<file path="src/rtl/if_stage_pkg.sv">
// if_stage_pkg: constants and types shared by the pipeline stages.
//   INSTR_W   - instruction word width
//   PC_INC    - sequential fetch increment, in bytes
//   NOP_WORD  - bubble encoding (AL condition, all other fields zero); the
//               decode stage also uses it to recognise bubbles
//   if_id_t   - contents of the IF/ID pipeline register
//   rom_word  - instruction ROM image, one word per index
package if_stage_pkg;

    localparam int          INSTR_W  = 32;
    localparam logic [31:0] PC_INC   = 32'd4;
    localparam logic [31:0] NOP_WORD = 32'hE000_0000;

    typedef struct packed {
        logic [31:0]        pc;     // PC+4 of the held instruction
        logic [INSTR_W-1:0] instr;  // fetched word or NOP_WORD
        logic               valid;  // 0 marks an inserted bubble
    } if_id_t;

    // Bring-up boot image: word i holds 0x100 + i, so every fetched word
    // identifies the word address it came from.
    function automatic logic [INSTR_W-1:0] rom_word(input int unsigned idx);
        return 32'h100 + idx;
    endfunction

endpackage

</file>
<file path="src/rtl/if_stage_imem.sv">
// InstructionMemory: read-only instruction store with a combinational read.
//   addr - word index (byte address bits [AW+1:2] of the fetch PC)
//   word - instruction word at that index
// Contents come from the package boot image; there is no write port.
module InstructionMemory
    import if_stage_pkg::*;
#(
    parameter int DEPTH = 64,
    parameter int AW    = $clog2(DEPTH)
) (
    input  logic [AW-1:0]      addr,
    output logic [INSTR_W-1:0] word
);

    logic [INSTR_W-1:0] rom [DEPTH];

    for (genvar i = 0; i < DEPTH; i++) begin : g_rom
        assign rom[i] = rom_word(i);
    end

    assign word = rom[addr];

endmodule

</file>
<file path="src/rtl/if_stage.sv">
// if_stage: instruction fetch stage with the IF/ID pipeline register.
//   clk          - clock, rising edge
//   rst          - synchronous active-high reset
//   freeze       - stall from hazard detection; holds PC and IF/ID
//   Branch_taken - branch resolved taken in EXE; redirect and flush IF/ID
//   BranchAddr   - branch target byte address (used as-is, not realigned)
//   PC           - registered PC+4 of the instruction held in IF/ID
//   Instruction  - registered instruction word for decode
//   IF_valid     - 1 = fetched word, 0 = bubble
// All outputs come straight from flops, so control inputs never reach an
// output combinationally.
module if_stage
    import if_stage_pkg::*;
#(
    parameter int          IMEM_DEPTH = 64,
    parameter logic [31:0] NOP_WORD   = if_stage_pkg::NOP_WORD
) (
    input  logic               clk,
    input  logic               rst,
    input  logic               freeze,
    input  logic               Branch_taken,
    input  logic [31:0]        BranchAddr,
    output logic [31:0]        PC,
    output logic [INSTR_W-1:0] Instruction,
    output logic               IF_valid
);

    localparam int AW = $clog2(IMEM_DEPTH);

    logic [31:0]        pc_q;
    logic [31:0]        pc_next_seq;
    logic [INSTR_W-1:0] fetch_word;
    if_id_t             if_id_q;

    // Wraps naturally modulo 2^32.
    assign pc_next_seq = pc_q + PC_INC;

    // Byte-offset bits and bits above the memory size are dropped, so
    // addresses alias modulo 4*IMEM_DEPTH.
    InstructionMemory #(
        .DEPTH (IMEM_DEPTH),
        .AW    (AW)
    ) u_imem (
        .addr (pc_q[AW+1:2]),
        .word (fetch_word)
    );

    // Branch beats freeze: a taken branch must not be lost to a stall.
    always_ff @(posedge clk) begin
        if (rst)
            pc_q <= '0;
        else if (Branch_taken)
            pc_q <= BranchAddr;
        else if (!freeze)
            pc_q <= pc_next_seq;
    end

    always_ff @(posedge clk) begin
        if (rst || Branch_taken) begin
            if_id_q.pc    <= '0;
            if_id_q.instr <= NOP_WORD;
            if_id_q.valid <= 1'b0;
        end else if (!freeze) begin
            if_id_q.pc    <= pc_next_seq;
            if_id_q.instr <= fetch_word;
            if_id_q.valid <= 1'b1;
        end
    end

    assign PC          = if_id_q.pc;
    assign Instruction = if_id_q.instr;
    assign IF_valid    = if_id_q.valid;

endmodule

</file>
<file path="config.mk">
export PLATFORM = asap7
export DESIGN_NAME = if_stage
export DESIGN_NICKNAME = d
export VERILOG_FILES = /design/src/rtl/if_stage_pkg.sv /design/src/rtl/if_stage_imem.sv /design/src/rtl/if_stage.sv
export SDC_FILE = /design/constraint.sdc
export NUM_CORES = 1
export LEC_CHECK = 0
export BUFFER_PORTS_ARGS = -buffer_cell BUFx2_ASAP7_75t_R
export CAP_MARGIN = 10
export CORE_AREA = 2 2 11.7 11.9
export CORNER = BC
export CTS_CLUSTER_SIZE = 10
export DETAILED_ROUTE_END_ITERATION = 8
export DIE_AREA = 0 0 13.7 13.9
export GPL_ROUTABILITY_DRIVEN = 0
export GPL_TIMING_DRIVEN = 0
export HOLD_SLACK_MARGIN = 3.0
export MAX_ROUTING_LAYER = M5
export PLACE_DENSITY = 0.83
export SYNTH_ARGS = -nofsm -noshare
export SYNTH_HDL_FRONTEND = slang
export SYNTH_SLANG_ARGS = --single-unit
</file>
<file path="constraint.sdc">
# times in ps, capacitances in fF
create_clock -name clk -period 350 [get_ports clk]
set_input_delay 87.5 -clock clk [delete_from_list [all_inputs] [get_ports clk]]
set_output_delay 87.5 -clock clk [all_outputs]
set_load 1 [all_outputs]
</file>
Word level (Yosys, flattened, before mapping)
Memory sizes are Yosys's and may differ from the RTL's. A register that Yosys moved wholly into a read port is not among the register bits.
Cells that the tools add are included.

operators by class
  $add $sub $neg = 1
  $mul = 0
  divide/modulo/power cells = 0
  $lt $le $gt $ge = 0
  equality and inequality tests = 1
  shift-type cells = 0
  muxes and demuxes = 2
  bitwise logic cells = 1
  reductions and logical operators = 2

operators with widths
  kind                                           count
  2-to-1 mux 32 bit                              2
  adder 32 x 3 -> 32 bit, second input constant  1
  inverter 6 -> 7 bit                            1
  != test 2 x 1 -> 1 bit, second input constant  1
  logical NOT 1 bit                              1
  logical OR 1 bit                               1

word-level totals
  register bits after elaboration = 65
  latch bits = 0
  RAM bits = 0
  memory bits (read-only) = 2048
  bits of input ports = 36
  output and inout port bits = 65
  word-level logic and storage cells = 11
  memories = 1

memories
  memory           depth  width  read ports  clocked after memory_dff  write ports  RTL line             source
  (no name shown)  64     32     1           1                         0            if_stage_imem.sv:21  assign word = rom[addr];

Depth between registers and ports, before layout
Gate-level depths: netlist of run 1.

  depth after elaboration = 3
  gate-level depth with buffers = 7

Hierarchy
Synthesis of run 1 repeated with hierarchy kept, for this count alone.

second synthesis, totals
  cell total of the unflattened synthesis = 547
  area total of the unflattened synthesis = 69.284 µm²

modules (own cells, without submodules)
  module             times used  cells each  area each (µm²)
  if_stage           1           513         66.864
  InstructionMemory  1           34          2.420

Least setup slack after synthesis of run 1
No wires, ideal clock.

  path kind = input to register
  start point = input freeze
  end point = register pc_q[12]
  arrival = 215.6 ps
  required time = 340.0 ps
  slack = 124.4 ps
  stages on the path = 6
  path through = BUFx2 -> INVx2 -> AND2x2 -> BUFx2 -> AND2x2 -> AO222x2

on the way
  word-level cells in the longest chain between the ends = 1

ends and longest elaborated chain
  element                                  RTL line        source
  start, declared                          if_stage.sv:20  input logic freeze,
  != test 2 x 1 -> 1 bit (no source line)  -
  end signal, assigned                     if_stage.sv:53  pc_q <= BranchAddr;
  end signal, assigned                     if_stage.sv:55  pc_q <= pc_next_seq;
  end, declared                            if_stage.sv:30  logic [31:0] pc_q;

Every way passes these cells.
A chain may end at the register's enable or synchronous reset.

Worst setup path after layout of run 1
  start point = register pc_q[3]
  end point = register if_id_q, in the netlist PC[31]

on the way
  word-level cells in the longest chain between the ends = 1

ends and longest elaborated chain
  element                 RTL line        source
  adder 32 x 3 -> 32 bit  if_stage.sv:36  assign pc_next_seq = pc_q + PC_INC;
  end, declared           if_stage.sv:33  if_id_t if_id_q;

Every way passes these cells.

==> impl_metrics.ini, run 1 <==
[hold_path]
hold_depth = 2
hold_class = flop to flop
hold_end = PC[19]
hold_start = PC[19]

[timing]
rsz0062_at_grt = false
fmax_ghz = 4.62
setup_tns_ps = 0
tightest_slew_ps = 49.8
whs_ps = 43.9
fin_ws_ps = 133
slew_violations = 0
fin_skew_ps = 4.22
slew_headroom = 0.844
finalCritPeriodShare = 0.619
setup_viol = 0
hold_violations = 0
period_minus_slack_ps = 217

[power_and_ir_drop]
total_power_uw = 696
p_per_area_nw_per_um2 = 10700
p_leak_uw = 0.0400
peakVddDrop_v = 0.00394

[yosys]
yosys.area.top_type = DFFHQNx1
ys_warn_count = 1
yosysTopAreaCellShare = 0.388
ys_seq_area_frac = 0.388
synthCells = 412
syn_area_sq_um = 54.1
synth_seq_cells = 72
postSynthAreaPerCell_sq_um = 0.131
synth_ff_type = DFFHQNx1
synth_area_leaders = DFFHQNx1 39%, AO32x1 7.3%, BUFx2 6.2%, INVx1 5.1%, OAI21x1 3.9%
ys_types = 31
synthArstFlopShare = 0

[cts]
post_cts_resized = 0
clk_pin_slew_ps = 29
cts_buffers = 9
clock_latency_ps = 48
cts_setup_buffers = 0
cts_hold_buffers = 0
cts.sinks = 72
cts_tree = done
htree_levels = 3
cts_buffer_depth = 2
cts-root-buf = BUFx2

[worst_setup_path]
crit_arrival_ps = 252
critPathRequiredTime_ps = 385
path_delay_family = simple AND/OR/NAND/NOR gates
crit_type = flop to flop
cp_num_buf_inv = 3
crit_chain = BUFx6f > OR3x1 > BUFx6f > BUFx12f > OR4x1 > OR4x1 > NAND3x1
worst_r2r_path_depth = 7
r2r_end = PC[31]
max_stage_delay_ps = 42
crit_path_end_kind = flop
path_max_fanout = 10
r2r_setup_slack_ps = 133
critPathSlowestCell = DFFHQNx1
worst_setup_path_start_kind = flop
rr_startpoint = pc_q[3]
path_depth = 7

[placement]
hpwl_microns = 1050
pre_cts_slack_ps = 103
dp.cells = 582
portBuffers = 77

[outcome]
outcome = complete, no violations

[detailed_routing]
totalWireLength_microns = 1350
vias_per_cell = 7.17
drt_iter0_drc = 128
drc = 0
avgRoutedWirePerCell_microns = 2.26
dr.pass1.iters = 4
vias = 4286
detail-route-antenna-nets = 0

[global_route]
grt_max_degree = 13
track_usage = 0.110
grt_pass1_vias = 4031
overflow = 0
grt_pass1_wl_microns = 2070

[floorplanning]
die_x_microns = 13.7
rows = 36
dieArea_sq_um = 190
ioPinCount = 101
fp.coreArea_sq_um = 93.4
fp.dieH_microns = 13.9
initial_utilization = 0.579

[layout]
final_common_cell = BUFx2
drive_above_1_share = 0.424
fin_cells = 598
diodes = 0
area_growth_pct = 20.0
final_cell_mix = 133 x BUFx2, 72 x DFFHQNx1, 63 x INVx1
n_fill_cell = 506
fin_nets = 557

[flow_run]
cap_violations = 0
[synth_stat cells (7+ instances only)]
master and count:
AO22x1 9, INVx1 63, OR2x2 8, OR3x1 20
XOR2x2 9, DFFHQNx1 72, NAND2x1 16, OA21x2 12
AO32x1 34, OR4x1 18, AO222x2 8, BUFx2 46
OAI21x1 18, OA211x2 12, AND2x2 11, AO31x2 8
OR5x1 7, AO21x1 9
[stage by stage]
stage          cell area (sq um)   util
6_report                    64.9  0.694
5_1_grt                     64.9  0.694
4_1_cts                     64.9  0.694
3_5_place_dp                62.7  0.671
3_3_place_gp                62.7  0.671
2_1_floorplan               55.0      -
[tightest hold or removal path, delay by kind of cell (launching register included)]
kind                   cells  cell delay (ps)
flip-flops                 1               37
buffers and inverters      1                6
AO/OA/AOI/OAI              1               14
[state kept, by name, indices dropped and copies added (netlist names)]
signal,count
PC,32
Instruction,8
pc_q,32
[power breakdown]
part           leakage (uW)  switching (uW)  total [uW]  internal (uW)
Combinational        0.0265            45.2        95.1           49.8
Sequential           0.0117            12.8         336            324
Clock               0.00183             116         265            149
[worst max path at each step]
stage / slack [ps] / from / to
floorplan: 124 / freeze / pc_q[12]
global placement: 105 / freeze / pc_q[12]
detailed placement: 103 / freeze / pc_q[12]
CTS: 133 / Instruction[30] / Instruction[31]
global route: 127 / Instruction[30] / Instruction[31]
finish: 133 / pc_q[3] / PC[31]
[area by class of cell]
class	count	area, sq um	share of cell area
multi-input combinational	219	25.5	0.393
sequential	72	21.0	0.324
timing repair buffer	77	5.61	0.0865
buffer	56	4.72	0.0728
inverter	64	2.81	0.0434
tap	72	2.10	0.0324
clock buffer	15	2.07	0.0319
tie	22	0.962	0.0148
clock inverter	1	0.102	0.00157
[logic make-up (layout without fill, tap and decap cells)]
kind of cell,count (synthesis),count (layout),share of synthesized area
xor gates and xnor gates,13,13,0.0386
AOI/OAI and AO/OA,112,112,0.264
DFF,72,72,0.388
buffers and inverters,120,213,0.139
and+or+nand+nor,94,94,0.169
other,1,22,0.000809
[routing by layer]
layer  wire (microns)  track usage  part of all wire
M2                454        0.170              0.34
M4                194       0.0437              0.14
M7                  0            -                 0
M3                621        0.164              0.46
M5                 80       0.0369             0.059
M6                  0            -                 0
Note: power is estimated with default switching activity, not from simulation.
==> inputs of run 2 (changes only) <==
Settings changed: CORE_AREA 2 2 11.7 11.9 to 2 2 12.7 12.9, DIE_AREA 0 0 13.7 13.9 to 0 0 14.7 14.9, PLACE_DENSITY 0.83 to 0.73.
Clock period 350 ps to 190 ps, I/O delays scaled along.
==> run 2 against run 1 <==
The flow now finishes with violations (setup timing). Combinational power increased by 110%. Critical path type unchanged. Critical path depth decreased by 2. Hold slack got worse by 31 ps. Sequential cell count unchanged. Design area increased by 6.9%. Register-to-register slack got worse by 140 ps. Utilization decreased by 7.5 points. Clock power increased by 41%. Count of clock-buffer cells in the layout unchanged.
==> impl_metrics.ini, run 2 (synthesis gave the netlist of run 1 again) <==
[hold_path]
hold_class = input pin to flop
hold_start = BranchAddr[16]
hold_depth = 2

[detailed_routing]
wl_m3_microns = 655
vias_per_cell = 6.72
drt_iter0_drc = 100
m2_length_microns = 505
vias = 4380
totalWireLength_microns = 1420
avgRoutedWirePerCell_microns = 2.18
detail-route-antenna-nets = 0
dr.pass1.iters = 3
drc = 0
wl_m4_microns = 190

[floorplanning]
dieArea_sq_um = 219
die_x_microns = 14.7
ioPinCount = 101
rows = 39
fp.coreArea_sq_um = 112
fp.dieH_microns = 14.9
initial_utilization = 0.483

[layout]
multi_input_area_sq_um = 25.6
fin_cells = 652
n_fill_cell = 617
seqCellArea_sq_um = 21.1
area_growth_pct = 28.3
diodes = 0
final_cell_mix = 125 x BUFx2, 63 x DFFHQNx1, 63 x INVx1
final_common_cell = BUFx2
drive_above_1_share = 0.497
fin_nets = 606

[timing]
fin_ws_ps = -2.89
slew_headroom = 0.843
slew_violations = 0
hold_violations = 0
tightest_slew_ps = 50.2
fin_skew_ps = 3.35
period_minus_slack_ps = 193
finalCritPeriodShare = 1.02
rsz0062_at_grt = true
setup_viol = 9
fmax_ghz = 5.18

[placement]
hpwl_microns = 1050
portBuffers = 77
dp.cells = 588

[outcome]
outcome = complete, but fails checks
violations = setup timing

[worst_setup_path]
crit_arrival_ps = 238
max_stage_delay_ps = 44
crit_chain = OR4x2 > BUFx3 > OR4x1 > OR3x1 > AO32x1
critPathRequiredTime_ps = 235
worst_setup_path_start_kind = flop
path_max_fanout = 6
rr_startpoint = pc_q[20]
crit_type = flop to flop
crit_path_end_kind = flop
crit_path_start = pc_q[20]
worst_r2r_path_depth = 5
critPathSlowestCell = DFFHQNx1

[cts]
clock_latency_ps = 47
cts.sinks = 72
cts_buffers = 9
cts_buffer_depth = 2
cts-root-buf = BUFx4
htree_levels = 3
clk_pin_slew_ps = 18
cts_tree = done

[global_route]
track_usage = 0.100
overflow = 0
grt_pass1_vias = 4052
grt_pass1_wl_microns = 2130
grt_max_degree = 11

[flow_run]
cap_violations = 0

[power_and_ir_drop]
total_power_uw = 1190
peakVddDrop_v = 0.00764
p_leak_uw = 0.0478
p_per_area_nw_per_um2 = 17100
==> run 2: what timing repair did <==
| item | CTS | global route |
|---|---|---|
| hold buffers | 0 | 0 |
| setup endpoints to repair | 26 | 28 |
| setup buffers | 34 | 16 |
| cloned | 1 | 0 |
| gates resized for setup | 10 | 10 |
| pin swaps | 20 | 17 |
==> run 2: layer usage <==
layer  GRT usage  vias up  part of all wire
M6             -        0                 0
M4        0.0342       64              0.13
M1             -     1731                 -
M3         0.145      319              0.46
M7             -        -                 0
M2         0.167     2266              0.35
M5        0.0317        0             0.051
==> run 2: worst max-delay path, delay by kind of cell, from the launching register on <==
kind	cells	cell delay (ps)
buffers and inverters	1	18
AND/OR/NAND/NOR	3	104
flip-flops	1	44
AO/OA/AOI/OAI	1	23
==> run 2: stage by stage <==
stage	area (sq um)	setup slack, ps	hold WS (ps)	utilization	setup TNS [ps]
2_1_floorplan	55.2	-3.09	44.9	-	-16.7
3_3_place_gp	63.1	-14.0	43.2	0.563	-226
3_5_place_dp	63.1	-15.4	43.4	0.563	-272
4_1_cts	68.0	-7.09	11.7	0.607	-36.4
5_1_grt	69.4	-6.23	9.89	0.619	-51.8
6_report	69.4	-2.89	12.7	0.619	-13.3
==> run 2: cell type report <==
| type | count | share of cell area |
|---|---|---|
| multi-input cells | 219 | 0.369 |
| flip-flops and latches | 72 | 0.304 |
| repair buffers | 128 | 0.149 |
| plain buffers | 54 | 0.0683 |
| inverters | 64 | 0.0406 |
| well taps | 78 | 0.0328 |
| clock buffers | 15 | 0.0219 |
| tie cells | 22 | 0.0139 |
==> run 2: final timing paths <==
kind	endpoint	slack (ps)
worst max-delay path	PC[25]	-3
worst min-delay path	pc_q[16]	13
worst max register to register	PC[25]	-3
worst min register to register	PC[18]	43
==> run 2: power by group <==
| part | internal (uW) | switching [uW] |
|---|---|---|
| clock | 182 | 191 |
| sequential | 600 | 19.4 |
| combinational | 105 | 91.1 |
==> inputs of run 3 (changes only) <==
Settings changed: CAP_MARGIN 10 to not set, CORE_AREA 2 2 12.7 12.9 to 2 2 13.8 14, DIE_AREA 0 0 14.7 14.9 to 0 0 15.8 16, PLACE_DENSITY 0.73 to 0.62.
==> run 3 against run 2 <==
The run still ends with setup timing unresolved. Non-clock buffer count decreased by 4. Worst setup slack improved by 0.70 ps. Sequential power about the same. Design area decreased by 0.13%. Cell count increased by 0.77%. Sequential cell count unchanged. Critical endpoint is now pc_q[15].
==> impl_metrics.ini, run 3 (synthesis gave the netlist of run 1 again) <==
[outcome]
outcome = complete, but fails checks
violations = setup timing

[layout]
final_common_cell = BUFx2
diodes = 0
fin_util = 0.509
fin_cells = 657
area_growth_pct = 28.1
drive_above_1_share = 0.489
final_cell_mix = 122 x BUFx2, 64 x DFFHQNx1, 63 x INVx1
fin_nets = 602

[timing]
tightest_slew_ps = 50.7
finalCritPeriodShare = 1.01
fin_skew_ps = 2.62
hold_violations = 0
slew_headroom = 0.842
fin_ws_ps = -2.20
fmax_ghz = 5.20
whs_ps = 12.0
rsz0062_at_grt = true
slew_violations = 0
period_minus_slack_ps = 192
setup_viol = 9

[power_and_ir_drop]
p_int_uw = 874
p_switching_uw = 316
clockPowerShare = 0.315
peakVddDrop_v = 0.00453
pwr-share-comb = 0.166
p_leak_uw = 0.0472
switching_share = 0.266
p_per_area_nw_per_um2 = 17200
seqPwrFrac = 0.519

[detailed_routing]
drt_iter0_drc = 149
dr.pass1.iters = 4
vias = 4442
drc = 0
vias_per_cell = 6.76
avgRoutedWirePerCell_microns = 2.27
detail-route-antenna-nets = 0
wl_m3_microns = 641
m2_length_microns = 574
totalWireLength_microns = 1490
wl_m4_microns = 200

[global_route]
grt_max_degree = 12
grt_pass1_wl_microns = 2230
grt_pass1_vias = 4125
overflow = 0
track_usage = 0.0924

[floorplanning]
fp.coreArea_sq_um = 136
die_x_microns = 15.8
rows = 43
initial_utilization = 0.397
dieArea_sq_um = 253
ioPinCount = 101
fp.dieH_microns = 16

[worst_setup_path]
worst_setup_path_start_kind = flop
path_max_fanout = 5
crit_path_end_kind = flop
crit_arrival_ps = 239
crit_type = flop to flop
critPathRequiredTime_ps = 236

[cts]
clk_pin_slew_ps = 17
cts_tree = done
clock_latency_ps = 48
htree_levels = 3
cts_buffers = 9
cts_buffer_depth = 2
cts-root-buf = BUFx4
cts.sinks = 72

[placement]
hpwl_microns = 1100
portBuffers = 77
dp.cells = 596
pre_cts_slack_ps = -19.0

[hold_path]
hold_class = input pin to flop

[flow_run]
cap_violations = 0
==> run 3: changes by cell type in the layout (fill, tap and decap cells not counted), sizes merged <==
cell | before | now
INV | 64 | 66
BUF | 197 | 192
==> run 3: worst max-delay path, cell delays in order (launching register included) <==
cell and delay [ps]:
DFFHQNx1 50, OR5x1 43, BUFx3 17, OR4x1 31, XNOR2x2 23, AO222x2 28
==> run 3: layout make-up <==
type	instances	area (sq um)
plain buffers	53	4.65
clock buffers	14	1.41
clock inverters	2	0.146
fillers	744	66.7
inverters	64	2.81
multi-input cells	219	25.6
flip-flops and latches	72	21.1
well taps	86	2.51
tie cells	22	0.962
repair buffers	125	10.1
==> run 3: worst paths after layout <==
kind                       start       end  slack, ps  depth (start not counted)
setup reg to reg        pc_q[12]  pc_q[15]         -2                          5
setup / recovery        pc_q[12]  pc_q[15]         -2                          5
hold / removal    BranchAddr[13]  pc_q[13]         12                          2
hold reg to reg           PC[16]    PC[16]         44                          2
==> run 3: per-layer routing <==
layer,vias to the layer above,share of wire,track usage
M1,1724,-,-
M2,2303,0.39,0.159
M3,344,0.43,0.126
M4,71,0.13,0.0354
M5,0,0.049,0.0288
M6,0,0,-
M7,-,0,-
==> run 3: repair_timing <==
action / 4_1_cts / 5_1_grt
gates cloned: 1 / 0
pin swaps: 21 / 19
setup endpoints to repair: 27 / 30
hold buffers: 0 / 0
setup buffers: 38 / 9
gates resized for setup: 9 / 7
==> run 3: power by group through the flow <==
| stage | Combinational [uW] | Clock (uW) | Sequential [uW] |
|---|---|---|---|
| after CTS | 199 | 378 | 617 |
| final | 197 | 374 | 618 |
| after detailed placement | 175 | 0 | 642 |
| after global routing | 207 | 398 | 619 |
| after global placement | 173 | 0 | 641 |
| after floorplan | 132 | 0 | 639 |
==> run 3: per-stage QoR <==
| stage | TNS [ps] | instance area, sq um | power, uW |
|---|---|---|---|
| after floorplan | -16.7 | 55.2 | 771 |
| after global placement | -276 | 63.3 | 815 |
| after detailed placement | -317 | 63.3 | 817 |
| after CTS | -58.6 | 68.6 | 1190 |
| after global routing | -51.6 | 69.3 | 1220 |
| final | -6.88 | 69.3 | 1190 |
